--- config.mk ---
export PLATFORM = asap7
export DESIGN_NAME = bsg_nasti_req_serializer
export DESIGN_NICKNAME = d
export VERILOG_FILES = /design/src/rtl/bsg_nasti_req_serializer_pkg.sv /design/src/rtl/bsg_nasti_req_arb.sv /design/src/rtl/bsg_nasti_req_serializer.sv
export SDC_FILE = /design/constraint.sdc
export NUM_CORES = 1
export LEC_CHECK = 0
export BUFFER_PORTS_ARGS = -buffer_cell BUFx2_ASAP7_75t_R
export CAP_MARGIN = 40
export CORE_MARGIN = 1
export CORE_UTILIZATION = 45
export CORNER = TC
export CTS_CLUSTER_DIAMETER = 5
export DETAILED_ROUTE_END_ITERATION = 7
export GPL_TIMING_DRIVEN = 0
export PLACE_DENSITY = 0.79
export SYNTH_ARGS = -nofsm -noshare
export SYNTH_HDL_FRONTEND = slang
export SYNTH_SLANG_ARGS = --single-unit
--- constraint.sdc ---
# times in ps, capacitances in fF
create_clock -name clk_i -period 390 [get_ports clk_i]
set_clock_uncertainty 20 [all_clocks]
set_input_delay 58.5 -clock clk_i [delete_from_list [all_inputs] [get_ports clk_i]]
set_output_delay 58.5 -clock clk_i [all_outputs]
set_load 1 [all_outputs]
--- src/rtl/bsg_nasti_req_serializer_pkg.sv ---
// Shared tags, arbitration modes and state types for the NASTI request serializer.
// Packet widths follow the module parameters, so the packet structs live in the top module.
package bsg_nasti_req_serializer_pkg;

    localparam logic BSG_NASTI_SER_ADDR = 1'b0;
    localparam logic BSG_NASTI_SER_DATA = 1'b1;

    localparam int ARB_ROUND_ROBIN = 0;
    localparam int ARB_WRITE_PRIO  = 1;
    localparam int ARB_READ_PRIO   = 2;

    typedef enum logic {
        GRANT_READ  = 1'b0,
        GRANT_WRITE = 1'b1
    } grant_e;

    typedef enum logic {
        S_IDLE  = 1'b0,
        S_WDATA = 1'b1
    } ser_state_e;

    // Payload width: the wider of the {addr,id,rw} and {last,data} packets.
    function automatic int bsg_nasti_ser_pkt_width(input int addr_w, input int id_w, input int data_w);
        return (addr_w + id_w + 1 > data_w + 1) ? addr_w + id_w + 1 : data_w + 1;
    endfunction

endpackage

--- src/rtl/bsg_nasti_req_arb.sv ---
// Two-input read/write arbiter: round-robin, write priority or read priority.
// A grant is a completed handshake, because each requester's ready is its grant.
module bsg_nasti_req_arb
    import bsg_nasti_req_serializer_pkg::*;
#(
    parameter int arb_mode_p = 0
) (
    input  logic clk_i,
    input  logic reset_i,
    input  logic en_i,
    input  logic rd_v_i,
    input  logic wr_v_i,
    output logic rd_grant_o,
    output logic wr_grant_o
);

    grant_e last_grant_r;
    logic   pick_wr;

    always_comb begin
        // NOTE: default first so every path assigns pick_wr and no latch is inferred.
        pick_wr = wr_v_i;
        if (rd_v_i && wr_v_i) begin
            case (arb_mode_p)
                ARB_WRITE_PRIO: pick_wr = 1'b1;
                ARB_READ_PRIO:  pick_wr = 1'b0;
                default:        pick_wr = (last_grant_r == GRANT_READ);
            endcase
        end
    end

    assign rd_grant_o = en_i & rd_v_i & ~pick_wr;
    assign wr_grant_o = en_i & wr_v_i &  pick_wr;

    // Reset to "write granted last" so the first tie goes to the read side.
    always_ff @(posedge clk_i or posedge reset_i) begin
        if (reset_i) begin
            last_grant_r <= GRANT_WRITE;
        end else if (rd_grant_o) begin
            last_grant_r <= GRANT_READ;
        end else if (wr_grant_o) begin
            last_grant_r <= GRANT_WRITE;
        end
    end

endmodule

--- src/rtl/bsg_nasti_req_serializer.sv ---
// Serializes NASTI AR/AW/W requests into one tagged valid/ready packet stream.
// Address packets carry {addr,id,rw}; write-data packets carry {last,data} with a counter-derived last.
module bsg_nasti_req_serializer
    import bsg_nasti_req_serializer_pkg::*;
#(
    parameter  int addr_width_p = 32,
    parameter  int id_width_p   = 6,
    parameter  int data_width_p = 64,
    parameter  int len_width_p  = 8,
    parameter  int arb_mode_p   = 0,
    localparam int pkt_width_lp = bsg_nasti_ser_pkt_width(addr_width_p, id_width_p, data_width_p)
) (
    input  logic                    clk_i,
    input  logic                    reset_i,

    input  logic                    ar_v_i,
    output logic                    ar_ready_o,
    input  logic [addr_width_p-1:0] ar_addr_i,
    input  logic [id_width_p-1:0]   ar_id_i,

    input  logic                    aw_v_i,
    output logic                    aw_ready_o,
    input  logic [addr_width_p-1:0] aw_addr_i,
    input  logic [id_width_p-1:0]   aw_id_i,
    input  logic [len_width_p-1:0]  aw_len_i,

    input  logic                    w_v_i,
    output logic                    w_ready_o,
    input  logic [data_width_p-1:0] w_data_i,
    input  logic                    w_last_i,

    output logic                    out_v_o,
    input  logic                    out_ready_i,
    output logic [pkt_width_lp:0]   out_data_o,

    output logic                    err_o
);

    localparam int sa_width_lp = addr_width_p + id_width_p + 1;
    localparam int sw_width_lp = data_width_p + 1;

    typedef struct packed {
        logic [addr_width_p-1:0] addr;
        logic [id_width_p-1:0]   id;
        logic                    rw;
    } bsg_nasti_sa_pkt;

    typedef struct packed {
        logic                    last;
        logic [data_width_p-1:0] data;
    } bsg_nasti_sw_pkt;

    ser_state_e             state_r;
    logic [len_width_p-1:0] beat_cnt_r;
    logic                   out_v_r;
    logic [pkt_width_lp:0]  out_data_r;
    logic                   err_r;

    logic                   load_en;
    logic                   ar_grant;
    logic                   aw_grant;
    logic                   w_hs;
    logic                   beat_last;
    bsg_nasti_sa_pkt        sa_pkt;
    bsg_nasti_sw_pkt        sw_pkt;
    logic [pkt_width_lp:0]  next_data;

    // Reset is folded in because out_v_r is already clear while reset is held.
    assign load_en = (~out_v_r | out_ready_i) & ~reset_i;

    bsg_nasti_req_arb #(
        .arb_mode_p (arb_mode_p)
    ) u_arb (
        .clk_i      (clk_i),
        .reset_i    (reset_i),
        .en_i       (load_en & (state_r == S_IDLE)),
        .rd_v_i     (ar_v_i),
        .wr_v_i     (aw_v_i),
        .rd_grant_o (ar_grant),
        .wr_grant_o (aw_grant)
    );

    assign ar_ready_o = ar_grant;
    assign aw_ready_o = aw_grant;
    assign w_ready_o  = load_en & (state_r == S_WDATA);
    assign w_hs       = w_ready_o & w_v_i;
    assign beat_last  = (beat_cnt_r == '0);

    always_comb begin
        sa_pkt.addr = aw_grant ? aw_addr_i : ar_addr_i;
        sa_pkt.id   = aw_grant ? aw_id_i   : ar_id_i;
        sa_pkt.rw   = aw_grant;
        sw_pkt.last = beat_last;
        sw_pkt.data = w_data_i;

        next_data = '0;
        if (w_hs) begin
            next_data[pkt_width_lp]      = BSG_NASTI_SER_DATA;
            next_data[sw_width_lp-1:0]   = sw_pkt;
        end else begin
            next_data[pkt_width_lp]      = BSG_NASTI_SER_ADDR;
            next_data[sa_width_lp-1:0]   = sa_pkt;
        end
    end

    always_ff @(posedge clk_i or posedge reset_i) begin
        if (reset_i) begin
            state_r    <= S_IDLE;
            beat_cnt_r <= '0;
            out_v_r    <= 1'b0;
            out_data_r <= '0;
            err_r      <= 1'b0;
        end else begin
            if (load_en) begin
                out_v_r <= ar_grant | aw_grant | w_hs;
                if (ar_grant | aw_grant | w_hs) begin
                    out_data_r <= next_data;
                end
            end

            case (state_r)
                S_IDLE: begin
                    if (aw_grant) begin
                        beat_cnt_r <= aw_len_i;
                        state_r    <= S_WDATA;
                    end
                end
                S_WDATA: begin
                    if (w_hs) begin
                        if (w_last_i != beat_last) begin
                            err_r <= 1'b1;
                        end
                        // Counting down from len means all-ones gives 2^len_width_p beats.
                        if (beat_last) begin
                            state_r <= S_IDLE;
                        end else begin
                            beat_cnt_r <= beat_cnt_r - len_width_p'(1);
                        end
                    end
                end
                default: state_r <= S_IDLE;
            endcase
        end
    end

    assign out_v_o    = out_v_r;
    assign out_data_o = out_data_r;
    assign err_o      = err_r;

endmodule

--- asap7_excerpts/config.mk ---
# Some lines of asap7/config.mk
# The design's config.mk overrides what is set with ?=.
export DONT_USE_CELLS          = *x1p*_ASAP7* *xp*_ASAP7*
export DONT_USE_CELLS          += SDF* ICG*
export IO_PLACER_H             ?= M4
export IO_PLACER_V             ?= M5
export MIN_ROUTING_LAYER       ?= M2
export MIN_CLK_ROUTING_LAYER   ?= M4
export MAX_ROUTING_LAYER       ?= M7
--- asap7_excerpts/tech.lef ---
# Some lines of asap7/lef/asap7_tech_1x_201209.lef
LAYER M1
  TYPE ROUTING ;
  DIRECTION VERTICAL ;
  PITCH 0.036 ;
  WIDTH 0.018 ;
END M1
LAYER M2
  TYPE ROUTING ;
  DIRECTION HORIZONTAL ;
  WIDTH 0.018 ;
  PITCH 0.045 0.036 ;
END M2
LAYER M3
  TYPE ROUTING ;
  DIRECTION VERTICAL ;
  PITCH 0.036 ;
  WIDTH 0.018 ;
END M3
LAYER M4
  TYPE ROUTING ;
  DIRECTION HORIZONTAL ;
  PITCH 0.048 ;
  WIDTH 0.024 ;
END M4
LAYER M5
  TYPE ROUTING ;
  DIRECTION VERTICAL ;
  PITCH 0.048 ;
  WIDTH 0.024 ;
END M5
LAYER M6
  TYPE ROUTING ;
  DIRECTION HORIZONTAL ;
  PITCH 0.064 ;
  WIDTH 0.032 ;
END M6
LAYER M7
  TYPE ROUTING ;
  DIRECTION VERTICAL ;
  PITCH 0.064 ;
  WIDTH 0.032 ;
  TYPE ROUTING ;
  DIRECTION VERTICAL ;
END M7
# Some lines of asap7/lef/asap7sc7p5t_28_R_1x_220121a.lef
SITE asap7sc7p5t
  CLASS CORE ;
  SIZE 0.054 BY 0.270 ;
END asap7sc7p5t
--- asap7_excerpts/setRC.tcl ---
# Some lines of asap7/setRC.tcl
# Resistance in kohm and capacitance in fF, per um of wire. Final timing uses extracted values instead.
set_layer_rc -layer M2 -resistance 4.62311E-02 -capacitance 1.84542E-01
set_layer_rc -layer M3 -resistance 3.63251E-02 -capacitance 1.53955E-01
set_layer_rc -layer M4 -resistance 2.03083E-02 -capacitance 1.89434E-01
set_layer_rc -layer M5 -resistance 1.93005E-02 -capacitance 1.71593E-01
set_layer_rc -layer M6 -resistance 1.18619E-02 -capacitance 1.76146E-01
set_layer_rc -layer M7 -resistance 1.25311E-02 -capacitance 1.47030E-01
set_wire_rc -signal -resistance 3.23151E-02 -capacitance 1.73323E-01
set_wire_rc -clock -resistance 5.13971E-02 -capacitance 1.44549E-01
--- asap7_excerpts/cells.lib ---
/* Parts of the Liberty data used for synthesis and timing (excerpt, values as in the source).
   Cells: for some kinds of gate, the type with the most instances after synthesis. Some cells of
   the worst setup path after synthesis are included. Delay tables are given for some arcs of that
   path, cut to the rows and columns near its slews and loads. Where several tables fit an arc's
   edges, the slowest sets its delay; tables that set no delay on this path are left out. Further
   tables are examples, with their first few index points only. All files have the units and
   conditions of the first. Everything else is left out. */
/* asap7/lib/NLDM/asap7sc7p5t_AO_RVT_TT_nldm_211120.lib.gz */
library (asap7sc7p5t_AO_RVT_TT_nldm_211120) {
  delay_model : table_lookup;
  capacitive_load_unit (1,ff);
  leakage_power_unit : "1pW";
  time_unit : "1ps";
  voltage_unit : "1V";
  nom_temperature : 25;
  nom_voltage : 0.7;
  operating_conditions (PVT_0P7V_25C) {
    process : 1;
    temperature : 25;
    voltage : 0.7;
  }
  lu_table_template (delay_template_7x7_x1) {
    variable_1 : input_net_transition;
    variable_2 : total_output_net_capacitance;
  }
  cell (AOI21x1_ASAP7_75t_R) {
    area : 0.11664;
    leakage_power () {
      value : 126.959;
    }
    pin (Y) {
      direction : output;
      function : "(!A1 * !B) + (!A2 * !B)";
    }
    pin (A1) {
      direction : input;
      capacitance : 1.11252;
      rise_capacitance : 1.09883;
      fall_capacitance : 1.11252;
    }
    pin (A2) {
      direction : input;
      capacitance : 0.963289;
      rise_capacitance : 0.963289;
      fall_capacitance : 0.962465;
    }
    pin (B) {
      direction : input;
      capacitance : 1.13437;
      rise_capacitance : 1.13437;
      fall_capacitance : 1.1324;
    }
  }
  cell (AOI221x1_ASAP7_75t_R) {
    area : 0.20412;
    pin (Y) {
      direction : output;
      function : "(!A1 * !B1 * !C) + (!A1 * !B2 * !C) + (!A2 * !B1 * !C) + (!A2 * !B2 * !C)";
      timing () {
        related_pin : "A2";
        timing_sense : negative_unate;
        timing_type : combinational;
        when : "(A1 * B1 * !B2 * !C)";
        cell_rise (delay_template_7x7_x1) {
          index_1 ("5, 10, 20");
          index_2 ("0.72, 1.44");
          values ( \
            "14.4664, 18.6713", \
            "15.8554, 20.0742", \
            "18.1658, 22.3926" \
          );
        }
      }
    }
    pin (A1) {
      direction : input;
      capacitance : 0.882277;
      rise_capacitance : 0.86557;
      fall_capacitance : 0.882277;
    }
    pin (A2) {
      direction : input;
      capacitance : 0.835462;
      rise_capacitance : 0.826787;
      fall_capacitance : 0.835462;
    }
    pin (B1) {
      direction : input;
      capacitance : 0.88196;
      rise_capacitance : 0.869518;
      fall_capacitance : 0.88196;
    }
    pin (B2) {
      direction : input;
      capacitance : 0.841105;
      rise_capacitance : 0.8349;
      fall_capacitance : 0.841105;
    }
    pin (C) {
      direction : input;
      capacitance : 0.869254;
      rise_capacitance : 0.869254;
      fall_capacitance : 0.868518;
    }
  }
}
/* asap7/lib/NLDM/asap7sc7p5t_INVBUF_RVT_TT_nldm_220122.lib.gz */
library (asap7sc7p5t_INVBUF_RVT_TT_nldm_211120) {
  lu_table_template (delay_template_7x7_x1) {
    variable_1 : input_net_transition;
    variable_2 : total_output_net_capacitance;
  }
  cell (BUFx2_ASAP7_75t_R) {
    area : 0.0729;
    leakage_power () {
      value : 136.426;
    }
    pin (Y) {
      direction : output;
      function : "A";
    }
    pin (A) {
      direction : input;
      capacitance : 0.534279;
      rise_capacitance : 0.534279;
      fall_capacitance : 0.53423;
    }
  }
  cell (BUFx4f_ASAP7_75t_R) {
    area : 0.11664;
    pin (Y) {
      direction : output;
      function : "A";
      timing () {
        related_pin : "A";
        timing_sense : positive_unate;
        timing_type : combinational;
        cell_fall (delay_template_7x7_x1) {
          index_1 ("10, 20");
          index_2 ("5.76, 11.52, 23.04");
          values ( \
            "22.2991, 27.5197, 37.2111", \
            "25.9408, 31.1485, 40.7929" \
          );
        }
      }
    }
    pin (A) {
      direction : input;
      capacitance : 1.00419;
      rise_capacitance : 1.00419;
      fall_capacitance : 1.00375;
    }
  }
  cell (INVx1_ASAP7_75t_R) {
    area : 0.04374;
    leakage_power () {
      value : 51.1588;
    }
    pin (Y) {
      direction : output;
      function : "!A";
    }
    pin (A) {
      direction : input;
      capacitance : 0.619928;
      rise_capacitance : 0.619928;
      fall_capacitance : 0.619647;
    }
  }
  cell (INVx2_ASAP7_75t_R) {
    area : 0.05832;
    pin (Y) {
      direction : output;
      function : "!A";
      timing () {
        related_pin : "A";
        timing_sense : negative_unate;
        timing_type : combinational;
        cell_rise (delay_template_7x7_x1) {
          index_1 ("5, 10, 20");
          index_2 ("23.04, 46.08, 92.16");
          values ( \
            "49.3146, 94.8683, 185.85", \
            "51.0889, 96.5722, 187.521", \
            "54.7735, 100.292, 191.147" \
          );
        }
      }
    }
    pin (A) {
      direction : input;
      capacitance : 1.19281;
      rise_capacitance : 1.19281;
      fall_capacitance : 1.19161;
    }
  }
}
/* asap7/lib/NLDM/asap7sc7p5t_OA_RVT_TT_nldm_211120.lib.gz */
library (asap7sc7p5t_OA_RVT_TT_nldm_211120) {
  lu_table_template (delay_template_7x7_x1) {
    variable_1 : input_net_transition;
    variable_2 : total_output_net_capacitance;
  }
  cell (OA21x2_ASAP7_75t_R) {
    area : 0.10206;
    pin (Y) {
      direction : output;
      function : "(A1 * B) + (A2 * B)";
      timing () {
        related_pin : "B";
        timing_sense : positive_unate;
        timing_type : combinational;
        when : "(A1 * !A2)";
        cell_rise (delay_template_7x7_x1) {
          index_1 ("10, 20, 40");
          index_2 ("2.88, 5.76, 11.52");
          values ( \
            "26.6196, 33.0126, 44.8115", \
            "28.9025, 35.2839, 47.0827", \
            "33.0099, 39.4472, 51.2875" \
          );
        }
      }
    }
    pin (A1) {
      direction : input;
      capacitance : 0.554684;
      rise_capacitance : 0.547145;
      fall_capacitance : 0.554684;
    }
    pin (A2) {
      direction : input;
      capacitance : 0.584891;
      rise_capacitance : 0.583924;
      fall_capacitance : 0.584891;
    }
    pin (B) {
      direction : input;
      capacitance : 0.572654;
      rise_capacitance : 0.572654;
      fall_capacitance : 0.565111;
    }
  }
}
/* asap7/lib/NLDM/asap7sc7p5t_SEQ_RVT_TT_nldm_220123.lib */
library (asap7sc7p5t_SEQ_RVT_TT_nldm_220123) {
  power_lut_template (passive_power_template_7x1) {
    variable_1 : input_transition_time;
  }
  cell (DFFASRHQNx1_ASAP7_75t_R) {
    area : 0.37908;
    leakage_power () {
      value : 288.555;
    }
    pin (QN) {
      direction : output;
      function : "IQN";
    }
    pin (CLK) {
      direction : input;
      capacitance : 0.462899;
      rise_capacitance : 0.462899;
      fall_capacitance : 0.461096;
      internal_power () {
        when : "(!D * !RESETN * !SETN * !QN)";
        rise_power (passive_power_template_7x1) {
          index_1 ("5, 10, 20");
          values ( \
            "0.267014, 0.264108, 0.259228" \
          );
        }
      }
    }
    pin (D) {
      direction : input;
      capacitance : 0.561679;
      rise_capacitance : 0.561679;
      fall_capacitance : 0.558755;
    }
    pin (RESETN) {
      direction : input;
      capacitance : 0.73979;
      rise_capacitance : 0.73979;
      fall_capacitance : 0.737324;
    }
    pin (SETN) {
      direction : input;
      capacitance : 1.07945;
      rise_capacitance : 1.07724;
      fall_capacitance : 1.07945;
    }
    ff (IQN,IQNN) {
      clear : "!SETN";
      clocked_on : "CLK";
      next_state : "!D";
      preset : "!RESETN";
    }
  }
}
/* asap7/lib/NLDM/asap7sc7p5t_SIMPLE_RVT_TT_nldm_211120.lib.gz */
library (asap7sc7p5t_SIMPLE_RVT_TT_nldm_211120) {
  power_lut_template (power_template_7x7_x1) {
    variable_1 : input_transition_time;
    variable_2 : total_output_net_capacitance;
  }
  cell (AND3x1_ASAP7_75t_R) {
    area : 0.08748;
    leakage_power () {
      value : 100.76;
    }
    pin (Y) {
      direction : output;
      function : "(A * B * C)";
      internal_power () {
        related_pin : "C";
        rise_power (power_template_7x7_x1) {
          index_1 ("5, 10, 20");
          index_2 ("0.72, 1.44");
          values ( \
            "0.0961498, 0.100344", \
            "0.092988, 0.09699", \
            "0.0883267, 0.0919577" \
          );
        }
      }
    }
    pin (A) {
      direction : input;
      capacitance : 0.589755;
      rise_capacitance : 0.589102;
      fall_capacitance : 0.589755;
    }
    pin (B) {
      direction : input;
      capacitance : 0.553015;
      rise_capacitance : 0.553015;
      fall_capacitance : 0.541101;
    }
    pin (C) {
      direction : input;
      capacitance : 0.55229;
      rise_capacitance : 0.55229;
      fall_capacitance : 0.539277;
    }
  }
}
# Word level (Yosys, flattened, before mapping)
# Index checks and enable logic that the tools add are counted.
classes:
  addsub: 1
  n_mul: 0
  n_div: 0
  n_lt_le_gt_ge: 0
  eq_ne: 4
  shifts: 0
  muxes: 16
  bitwise: 16
  reduce_logical: 6
op_table:
  columns: ["cell", "count"]
  rows:
  - ["2-to-1 mux 39 bit", 1]
  - ["2-to-1 mux 32 bit", 1]
  - ["2-to-1 mux 26 bit", 1]
  - ["2-to-1 mux 8 bit", 3]
  - ["one-hot mux 8 bit (2 select lines)", 1]
  - ["bitwise AND 1 bit", 8]
  - ["zero test 8 bit", 1]
  - ["subtractor 8 x 1 -> 8 bit, second input constant", 1]
  - ["2-to-1 mux 1 bit", 7]
  - ["2-to-1 mux 6 bit", 1]
  - ["AND reduction 3 bit", 2]
  - ["NOT 1 bit", 5]
  - ["inequality test 2 bit, second input constant", 2]
  - ["bitwise OR 1 bit", 3]
  - ["inequality test 2 x 1 -> 1 bit, second input constant", 1]
  - ["one-hot mux 1 bit (2 select lines)", 1]
  - ["AND reduction 2 bit", 1]
  - ["nonzero test 2 bit", 1]
  - ["logical AND 1 bit", 1]
  - ["inequality test 1 bit", 1]
totals:
  ff_bits: 78
  latch_bits: 0
  ramBits: 0
  rom_bits: 0
  in_bits: 155
  n_memories: 0

# Logic depth before layout (Yosys ltp)
depth:
  ltp_word: 9
  mapped_depth: 8
  ltp_nobuf: 6

# Modules after synthesis
# A second synthesis with hierarchy kept.
unflattened:
  cells_unflattened: 529
  area_unflattened_um2: 68.774
modules_own_cells:
  columns: ["module", "n_inst", "cells_each", "area_each_um2", "seq_area_each_um2"]
  rows:
  - ["bsg_nasti_req_serializer", 1, 519, 67.666, 29.189]
  - ["bsg_nasti_req_arb", 1, 10, 1.108, 0.379]

# Least setup slack after synthesis
# OpenSTA, ideal clock, no wires.
synth_path:
  path_type: "input -> register"
  start: "input reset_i"
  end: "register out_data_r[29] (netlist: out_data_o[29])"
  setup_ps: 28.3
  arrival_time_ps: 365.8
  required_time_ps: 341.7
  path_slack_ps: -24.1
  stages: 8
  cell_sequence: "INVx2 > AND3x1 > BUFx3 > OA21x2 > NOR2x2 > BUFx6f > BUFx4f > AOI221x1"
synth_between:
  elab_chain_cells: 8
synth_rtl:
  columns: ["element", "line", "text"]
  rows:
  - ["start: declaration", "bsg_nasti_req_serializer.sv:14", "input logic reset_i,"]
  - ["NOT 1 bit *", "bsg_nasti_req_serializer.sv:69", "assign load_en = (~out_v_r | out_ready_i) & ~reset_i;"]
  - ["bitwise AND 1 bit *", "bsg_nasti_req_serializer.sv:69", null]
  - ["bitwise AND 1 bit", "bsg_nasti_req_serializer.sv:76", ".en_i (load_en & (state_r == S_IDLE)),"]
  - ["bitwise AND 1 bit, on equally long branches (2 in series)", "bsg_nasti_req_arb.sv:32, bsg_nasti_req_arb.sv:33", null]
  - ["bitwise OR 1 bit (2 in series)", "bsg_nasti_req_serializer.sv:116", "if (ar_grant | aw_grant | w_hs) begin"]
  - ["AND reduction 2 bit (no source line)", null, null]
  - ["end signal: assignment", "bsg_nasti_req_serializer.sv:117", "out_data_r <= next_data;"]
  - ["end: declaration", "bsg_nasti_req_serializer.sv:56", "logic [pkt_width_lp:0] out_data_r;"]
# Mark *: on every way between the ends. The rest lies on a longest branch, timed or not.
# A chain may end at the register's enable or synchronous reset.

# Final worst setup path
layout_path:
  start: "register out_v_r (netlist: out_v_o)"
  end: "output ar_ready_o"
layout_between:
  elab_chain_cells: 6
layout_rtl:
  columns: ["element", "line", "text"]
  rows:
  - ["start: declaration", "bsg_nasti_req_serializer.sv:55", "logic out_v_r;"]
  - ["start signal: assignment", "bsg_nasti_req_serializer.sv:115", "out_v_r <= ar_grant | aw_grant | w_hs;"]
  - ["NOT 1 bit", "bsg_nasti_req_serializer.sv:69", null]
  - ["bitwise OR 1 bit", "bsg_nasti_req_serializer.sv:69", null]
  - ["bitwise AND 1 bit", "bsg_nasti_req_serializer.sv:69", null]
  - ["bitwise AND 1 bit", "bsg_nasti_req_serializer.sv:76", null]
  - ["bitwise AND 1 bit (2 in series)", "bsg_nasti_req_arb.sv:32", "assign rd_grant_o = en_i & rd_v_i & ~pick_wr;"]
  - ["end: declaration", "bsg_nasti_req_serializer.sv:17", "output logic ar_ready_o,"]
# No other way between the ends.

# Cells and area after synthesis, for the excerpt's cell types
synth_cell_usage:
  columns: ["cell", "count", "area_um2"]
  rows:
  - ["INVx1", 119, 5.205]
  - ["AND3x1", 89, 7.786]
  - ["DFFASRHQNx1", 78, 29.568]
  - ["AOI21x1", 40, 4.666]
  - ["AOI221x1", 38, 7.757]
  - ["BUFx2", 31, 2.260]
  - ["OA21x2", 7, 0.714]
  - ["BUFx4f", 4, 0.467]
  - ["INVx2", 2, 0.117]
  - ["other types (19)", 79, 8.471]
  - ["all cells", 487, 67.010]

# Slew, load and delay along the worst setup path after synthesis
# OpenSTA, ideal clock, no wires.
synth_path_start:
  path_type: "input -> register"
  input_arrival_ps: 58.5
synth_path_arcs:
  columns: ["cell", "pins", "edges", "input_slew_ps", "output_load_fF", "cell_delay_ps"]
  rows:
  - ["INVx2", "A->Y", "fall->rise", 0.0, 59.16, 119.0]
  - ["AND3x1", "B->Y", "rise->rise", 260.0, 0.63, 50.5]
  - ["BUFx3", "A->Y", "rise->rise", 17.1, 5.32, 25.4]
  - ["OA21x2", "B->Y", "rise->rise", 19.8, 3.75, 30.8]
  - ["NOR2x2", "B->Y", "rise->fall", 22.0, 2.27, 14.0]
  - ["BUFx6f", "A->Y", "fall->fall", 21.9, 6.87, 24.8]
  - ["BUFx4f", "A->Y", "fall->fall", 12.7, 8.52, 25.8]
  - ["AOI221x1", "A2->Y", "fall->rise", 18.9, 0.56, 17.0]
synth_path_end:
  arrival_time_ps: 365.8
  required_time_ps: 341.7
  path_slack_ps: -24.1

==> metrics <==
outcome=complete, no violations; initial drt markers=162; DR vias/cell=6.67; Hold Path Origin=ar_addr_i[9]; RR Endpoint=out_data_o[2]; sequential share of the synthesized area=44.1%; Antenna Nets Post-Route=0; CTS clk-pin slew, worst paths=23 ps; placed insts=878; Final Hold Viols=0; clock buffer count from CTS=9; IO Port Bufs=225; crit path launch type=flop; Post-DP HPWL=1490 um; Place WS=18.4 ps; CTS Root Cell=BUFx4; Slew @ Worst Pin=85.3 ps; Worst path max stage delay=66 ps; 1st-pass router iterations=4; Seq cells post-synth=78; share of cells above drive strength 1=41.4%; DR vias=6,315; Cells on Worst Hold Path=3; die area=202 um2; Avg Cell Area, Syn=0.138 um2; Row Count=44; vias in the first global route=6,042; first-pass GRT wire length=2910 um; WL M3=891 um; CP max stage cell=DFFASRHQNx1; post-synth top area share=44.1%; Starting Density=46.4%; CP Class=flop to output port; total wire length=1930 um; DRC viols=0; M4 wire length=259 um; global placer's final weighted congestion=0.579; PwrDens=12,500 nW/um2; Primary FF master, synth=DFFASRHQNx1; Final Cycle Share=94.3%; Max IR drop VDD=3.47 mV; gr usage total=11.4%; CORE AREA=144 um2; synth cell count leaders=119 x INVx1, 89 x AND3x1, 78 x DFFASRHQNx1; Top Family by Delay on Critical Path=simple AND/OR/NAND/NOR gates; WHS Endpoint=out_data_o[16]; cells along the critical path=OR2x2 > AND3x1 > BUFx3 > BUFx3 > AND3x1 > BUFx2; flop-to-flop setup slack=68 ps; maximum number of pins on one net before global-route repair=48; max cap viols=0; RSZ-0062 raised after global routing=false; synthesis-to-layout area growth=42.7%; WP data arrival=289 ps; die height=14.2 um; crit-path max FO=10; CTS tree=done; Congestion Overflow GR=0; Reg2Reg Depth=8; most frequent cell after synthesis=INVx1; number of nets in the layout=1,011; r2r startpoint=out_v_o; leak pwr=64.7 nW; final setup violating endpoints=0; Clock Sinks=78; async set-reset flop share out of synthesis=100%; largest cells by area after synthesis=DFFASRHQNx1 44%, AND3x1 12%, AOI221x1 12%, INVx1 7.8%, AOI21x1 7.0%; Clock Tree Buf Depth=2; Setup WS post-layout=22.3 ps; FMAX=2.72 GHz; cell accounting for the most synthesized area=DFFASRHQNx1; Util after Layout=66.2%; die span in x=14.2 um; Total Neg Setup Slack=0 ps; Period minus WS final=368 ps; fin cells=947; Slew headroom=73.4%; ant diodes=0; Ports=226; HP Class=input port to flop; wl on M2=629 um; Ys Warns=1; critical path buffer and inverter count=3; Required @ worst endpoint=312 ps; post-synthesis instance area=67.0 um2; post-layout power=1.19 mW; max-slew violations=0; CP Capture Type=output port; DR WL/cell=2.03 um; clock latency at the later pin of the worst-skew pair=63 ps; Post-Synthesis Cells=487; Cell variety after synth=28; H-Tree Depth=3
through the flow:
stage	hold WS, ps	cell area [um2]
floorplan	39.3	70.4
finish	2.25	95.6
global placement	42.1	89.4
global route	0.0717	95.6
detailed placement	42.9	89.8
CTS	0.0582	94.4
layout by cell type, fill, tap and decap left out:
master and n:
AO21x1 4, OR4x1 4, XNOR2x2 1, BUFx4f 4
AND4x1 2, AOI221x1 38, BUFx10 1, AOI22x1 2
OR2x2 3, BUFx4 9, INVx2 1, NOR2x2 1
BUFx24 1, AO32x1 26, DFFASRHQNx1 78, NAND2x2 1
AND2x2 4, INVx1 119, OR5x1 2, BUFx8 3
BUFx2 311, AOI211x1 1, INVx4 1, BUFx6f 3
AND3x1 89, NAND3x1 1, AOI21x1 40, OA21x2 7
NOR2x1 2, OR3x1 4, AO221x1 2, BUFx3 5
TIEHIx1 78, NAND2x1 11
flip-flops by register name, summed over array words and instances, names as in the netlist:
signal and cells:
out_data_o 66, u_arb.last_grant_r 1, out_v_o 1, err_o 1, beat_cnt_r 8, state_r 1
worst max-delay path by stage:
stage          startpoint             end  slack (ps)  cells past startpoint
2_1_floorplan     reset_i  out_data_o[29]          21                      8
5_1_grt           out_v_o      ar_ready_o           8                      6
3_3_place_gp      reset_i  out_data_o[32]         -44                      9
6_report          out_v_o      ar_ready_o          22                      6
3_5_place_dp      reset_i   out_data_o[2]          18                      9
4_1_cts           out_v_o      aw_ready_o           5                      6
cell type report:
class / count / area [um2]
plain buffers: 42 / 3.53
clock buffers: 14 / 1.72
fillers: 769 / 48.7
inverters: 121 / 5.35
multi-input cells: 245 / 28.6
flip-flops and latches: 78 / 29.6
well taps: 88 / 2.57
tie cells: 78 / 3.41
repair buffers: 281 / 20.8
tightest hold or removal path: stages:
cell and delay [ps]:
BUFx2 16, AOI21x1 12, AOI221x1 14
per-layer routing:
metal	vias up	track usage [%]	share of wire, %
M2	3318	24.8	33
M3	523	22.3	46
M6	0	0	0
M5	4	4.77	7.4
M7	-	0	0
M1	2325	-	-
M4	145	4.37	13
report_power, final:
group | total [mW] | switching (mW) | leakage [nW] | internal [mW]
Combinational | 0.579 | 0.291 | 48.6 | 0.288
Sequential | 0.457 | 0.0689 | 13.9 | 0.388
Clock | 0.155 | 0.0745 | 2.17 | 0.0802
Total | 1.19 | 0.435 | 64.7 | 0.756
cell families (layout without fill, tap and decap cells):
| group | after synthesis | after routing | synth area share (%) |
|---|---|---|---|
| buf+inv | 163 | 458 | 13.2 |
| simple gates | 124 | 124 | 16.6 |
| compound gates | 120 | 120 | 25.8 |
| flops | 78 | 78 | 44.1 |
| other cells | 1 | 78 | 0.0653 |
| xor+xnor | 1 | 1 | 0.239 |
what timing repair did:
item,CTS,global route
endpoints found under the hold margin,58,15
resized for setup,0,3
endpoints found under the setup margin,0,1
hold buffers,40,15
setup buffers,0,0
(Power assumes the default switching activity.)
